==> src/rtl/wb_regfile.sv <==
// wb_regfile: writeback select, register array with bypassed dual read ports, retirement counters
module wb_regfile #(
  parameter int WORD_LEN          = 32,
  parameter int REG_FILE_ADDR_LEN = 5,
  parameter int CNT_LEN           = 32
) (
  input  logic                         clk,
  input  logic                         rst,
  input  logic                         WB_EN,
  input  logic                         MEM_R_EN,
  input  logic [WORD_LEN-1:0]          ALURes,
  input  logic [WORD_LEN-1:0]          memReadVal,
  input  logic [REG_FILE_ADDR_LEN-1:0] dest,
  input  logic [REG_FILE_ADDR_LEN-1:0] src1,
  input  logic [REG_FILE_ADDR_LEN-1:0] src2,
  input  logic                         clrCnt,
  output logic [WORD_LEN-1:0]          WB_Value,
  output logic [WORD_LEN-1:0]          reg1,
  output logic [WORD_LEN-1:0]          reg2,
  output logic [CNT_LEN-1:0]           retireCnt,
  output logic [CNT_LEN-1:0]           loadCnt
);
  localparam int DEPTH = 1 << REG_FILE_ADDR_LEN;
  logic [WORD_LEN-1:0] r_regs [DEPTH];
  logic [CNT_LEN-1:0]  r_ret;
  logic [CNT_LEN-1:0]  r_ld;
  logic                w_wr;
  assign WB_Value = MEM_R_EN ? memReadVal : ALURes;
  assign w_wr     = WB_EN && (dest != '0);
  // gating on rst keeps the bypass from leaking WB_Value while in reset
  assign reg1 = (!rst || src1 == '0) ? '0 : (WB_EN && dest == src1) ? WB_Value : r_regs[src1];
  assign reg2 = (!rst || src2 == '0) ? '0 : (WB_EN && dest == src2) ? WB_Value : r_regs[src2];
  assign retireCnt = r_ret;
  assign loadCnt   = r_ld;
  always_ff @(posedge clk or negedge rst)
    if (!rst)
      for (int i = 0; i < DEPTH; i++) r_regs[i] <= '0;
    else if (w_wr)
      r_regs[dest] <= WB_Value;
  always_ff @(posedge clk or negedge rst)
    if (!rst) begin
      r_ret <= '0;
      r_ld  <= '0;
    end else if (clrCnt) begin
      r_ret <= '0;
      r_ld  <= '0;
    end else begin
      r_ret <= r_ret + CNT_LEN'(WB_EN);
      r_ld  <= r_ld + CNT_LEN'(WB_EN && MEM_R_EN);
    end
endmodule

==> config.mk <==
export PLATFORM = ihp-sg13g2
export DESIGN_NAME = wb_regfile
export DESIGN_NICKNAME = d
export VERILOG_FILES = /design/src/rtl/wb_regfile.sv
export SDC_FILE = /design/constraint.sdc
export NUM_CORES = 2
export LEC_CHECK = 0
export ABC_AREA = 0
export BUFFER_PORTS_ARGS = -buffer_cell sg13g2_buf_1
export CAP_MARGIN = 20
export CORE_ASPECT_RATIO = 0.6
export CORE_UTILIZATION = 35
export CTS_CLUSTER_DIAMETER = 120
export DETAILED_ROUTE_END_ITERATION = 8
export SYNTH_ARGS = -nofsm -noshare
export SYNTH_HDL_FRONTEND = slang
export SYNTH_SLANG_ARGS = --single-unit
export TNS_END_PERCENT = 50
==> constraint.sdc <==
create_clock -name clk -period 1.5 [get_ports clk]
set_clock_uncertainty 0.05 [all_clocks]
set_input_delay 0.075 -clock clk [delete_from_list [all_inputs] [get_ports clk]]
set_output_delay 0.075 -clock clk [all_outputs]
set_load 0.05 [all_outputs]
==> summary.txt <==
Placed design
  • Area after DPL: about 120,000 um^2
  • Gpl congestion: roughly 0.54
  • DPL Wire Length: around 240,000 um
  • Port bufs: 243
  • Placed cell count: approximately 6,500
  • Setup WS pre-CTS: -824 ps

Critical path
  • Setup CP Type: flip-flop to output pin
  • Internal reg-to-reg setup slack: -580 ps
  • Critical Path Start: r_regs[474]$_DFFE_PN0P_
  • R2R Path End: r_regs[917]$_DFFE_PN0P_
  • Crit-path max FO: 3
  • CP arrival: around 2000 ps
  • Worst r2r src: r_regs[917]$_DFFE_PN0P_
  • Startpoint types: flip-flop
  • Worst Setup End Kind: output pin
  • R2R depth: 25
  • Critical Path RT: around 1400 ps

Layout
  • Net count, final: 6,971
  • Register area: 52,300 um^2
  • Finished Layout Cells: about 6,900
  • Final instance area: about 130,000 um^2
  • Final Util: 0.449
  • Multi-input logic area: around 48,000 um^2
  • Area Growth Syn to Fin: 27.0%
  • Fraction of layout cells with a size suffix above 1: 0.226
  • Diodes inserted: 0
  • Fillers: about 17,000

Detailed routing
  • Total vias in the final route: about 50,000
  • DR pass1 iterations: 5
  • Post-Route WL: ~310,000 um
  • DR iter-0 viols: between 3,000 and 4,000
  • DRC: 0
  • Wire per inst: 45.7 um
  • ANT nets after route: 0
  • Via density: about 7.3

Clocking
  • H-tree depth: 5
  • Buffer levels on the longest clock path: 4
  • CTS Buf Count: 182
  • Later-pin clock latency in the skew report: 420 ps
  • Num Clock Sinks: 1,056
  • CTS tree: done
  • Root Driver: buf_16
  • Worst-path clk slew: around 20 ps

Logic synthesis
  • Synth area leader: dfrbpq_1
  • Yosys warning count: 1
  • Netlist cell types: 33
  • Synth Area per Inst: roughly 19 um^2
  • Yosys top cell area share: 0.494
  • Ys flop type: dfrbpq_1
  • Synth Register Bits: about 1,100
  • Syn Nets: approximately 5,500
  • Synth top area cells: dfrbpq_1 49%, mux4_1 17%, a21oi_1 5.7%
  • Top-count cell post-synth: dfrbpq_1
  • Area of the mapped netlist: approximately 100,000 um^2
  • Seq/Total Area, Yosys: 0.494
  • Mapped Cells: roughly 5,400
  • Post-synth top cells: 1,056 x dfrbpq_1, 739 x nor2_1, 658 x a21oi_1, 530 x nand2_1, 500 x o21ai_1

Flow run
  • Max Cap Viol: 0

Floorplanning
  • Die height: 459 um
  • Row cnt: 111
  • Die boundary width: around 740 um
  • Die area: 340,000 um^2
  • IO Pins: around 240
  • Core ar.: 296,000 um^2
  • Initial core utilization: 0.354
  • Tapcells: 0

Timing
  • Worst-margin pin slew: ~480 ps
  • Tcrit/Tclk final: 1.43
  • Tmin final: 2140 ps
  • RSZ-0062 raised after global routing: yes
  • Relative slew margins: 0.810
  • Total Neg Setup Slack: -16,960 ps
  • Max-fanout violation count: 1
  • Endpoints failing hold: 0
  • Final WS setup: -643 ps
  • Fmax achieved: roughly 470 MHz
  • Final slew viol count: 0
  • Final setup viols: 65

Global routing
  • Total GRT Usage: 0.115
  • Number of global-route vias before repair: roughly 51,000
  • Gr ovfl total: 0
  • First-pass GRT wire length: 442,000 um
  • Largest net degree at the start of global routing: 17
  • Initial antenna violation count: 1

Min path
  • Hold path startpoint: ALURes[0]
  • Worst min path class: primary input to flip-flop
  • WHS Path Cells: 6
  • Worst Hold End: r_regs[896]$_DFFE_PN0P_

Pwr
  • Leak Pwr: 11,400 nW
  • Power density cells: a little under 700 nW/um^2
  • Peak VDD IR: ~0.035 V

Run status
  • Outcome: finished with violations
  • Violated checks: fanout limit, setup timing
logic make-up after synthesis:
kind of cell              count (synthesis)  synth area share
xor gates and xnor gates                 70           0.00971
AOI/OAI and AO/OA                      1302             0.118
DFF                                    1056             0.494
buffers and inverters                   752            0.0575
muxes                                   640             0.202
and+or+nand+nor                        1592             0.118
timing repair:
item	in CTS	in global routing
pin swaps	120	144
resized for setup	301	263
setup endpoints to repair	66	211
setup buffers	66	77
endpoints found under the hold margin	105	0
hold buffers	42	0
cell usage in the layout (no fill, tap or decap), drive strengths merged:
cell and n:
or4 6, and3 7, dlygate4sd3 41, nor2 739, buf 2064, a21oi 659
and4 9, a22oi 59, nand2b 48, a21o 4, or2 3, nand3b 1
mux2 165, o21ai 500, xor2 49, nand4 25, a221oi 80, xnor2 21
nor4 13, inv 127, nand3 71, nor3 38, or3 8, nand2 530
and2 24, nor2b 70, dfrbpq 1056, mux4 475
how the worst max path moves through the flow:
stage	to	slack (ps)	cells after the start
finish	reg2[26]	-640	8
global route	reg2[26]	-790	9
CTS	reg2[26]	-740	9
detailed placement	reg2[20]	-820	13
global placement	reg1[28]	-770	10
floorplan	loadCnt[31]$_DFF_PN0_	-130	9
layout make-up:
cell class,instances,area share
Sequential cell,1056,0.394
Multi-Input combinational cell,3604,0.358
Timing Repair Buffer,1918,0.179
Clock buffer,187,0.0639
Inverter,125,0.00534
Clock inverter,2,0.000164
metal layers:
layer,routed length (um),share of wire,GRT usage
Metal2,140000,0.44,0.243
Metal4,16500,0.053,0.00665
Metal5,2060,0.0065,0.00224
Metal3,156000,0.50,0.211
through the flow:
step	total power, W	hold WS (ps)
2_1_floorplan	0.0562	122
3_3_place_gp	0.0621	231
3_5_place_dp	0.0626	237
4_1_cts	0.0904	0.325
5_1_grt	0.0937	19.5
6_report	0.0915	109
state kept, by name (all words and copies together) (netlist names):
register / flops
retireCnt: 32
loadCnt: 32
r_regs: 992
power breakdown:
group          internal, W  switching (W)  total (W)
clock network       0.0182        0.00932     0.0275
registers           0.0458        0.00319     0.0490
logic              0.00771        0.00728     0.0150
worst max-delay path: stages, from the launching register on:
cell	delay, ps
dfrbpq_1	200
mux2_1	140
a22oi_1	100
nand2_1	100
nor2_1	60
or4_1	230
a221oi_1	430
buf_4	230
buf_8	90
Note: power is estimated with default switching activity, not from simulation.
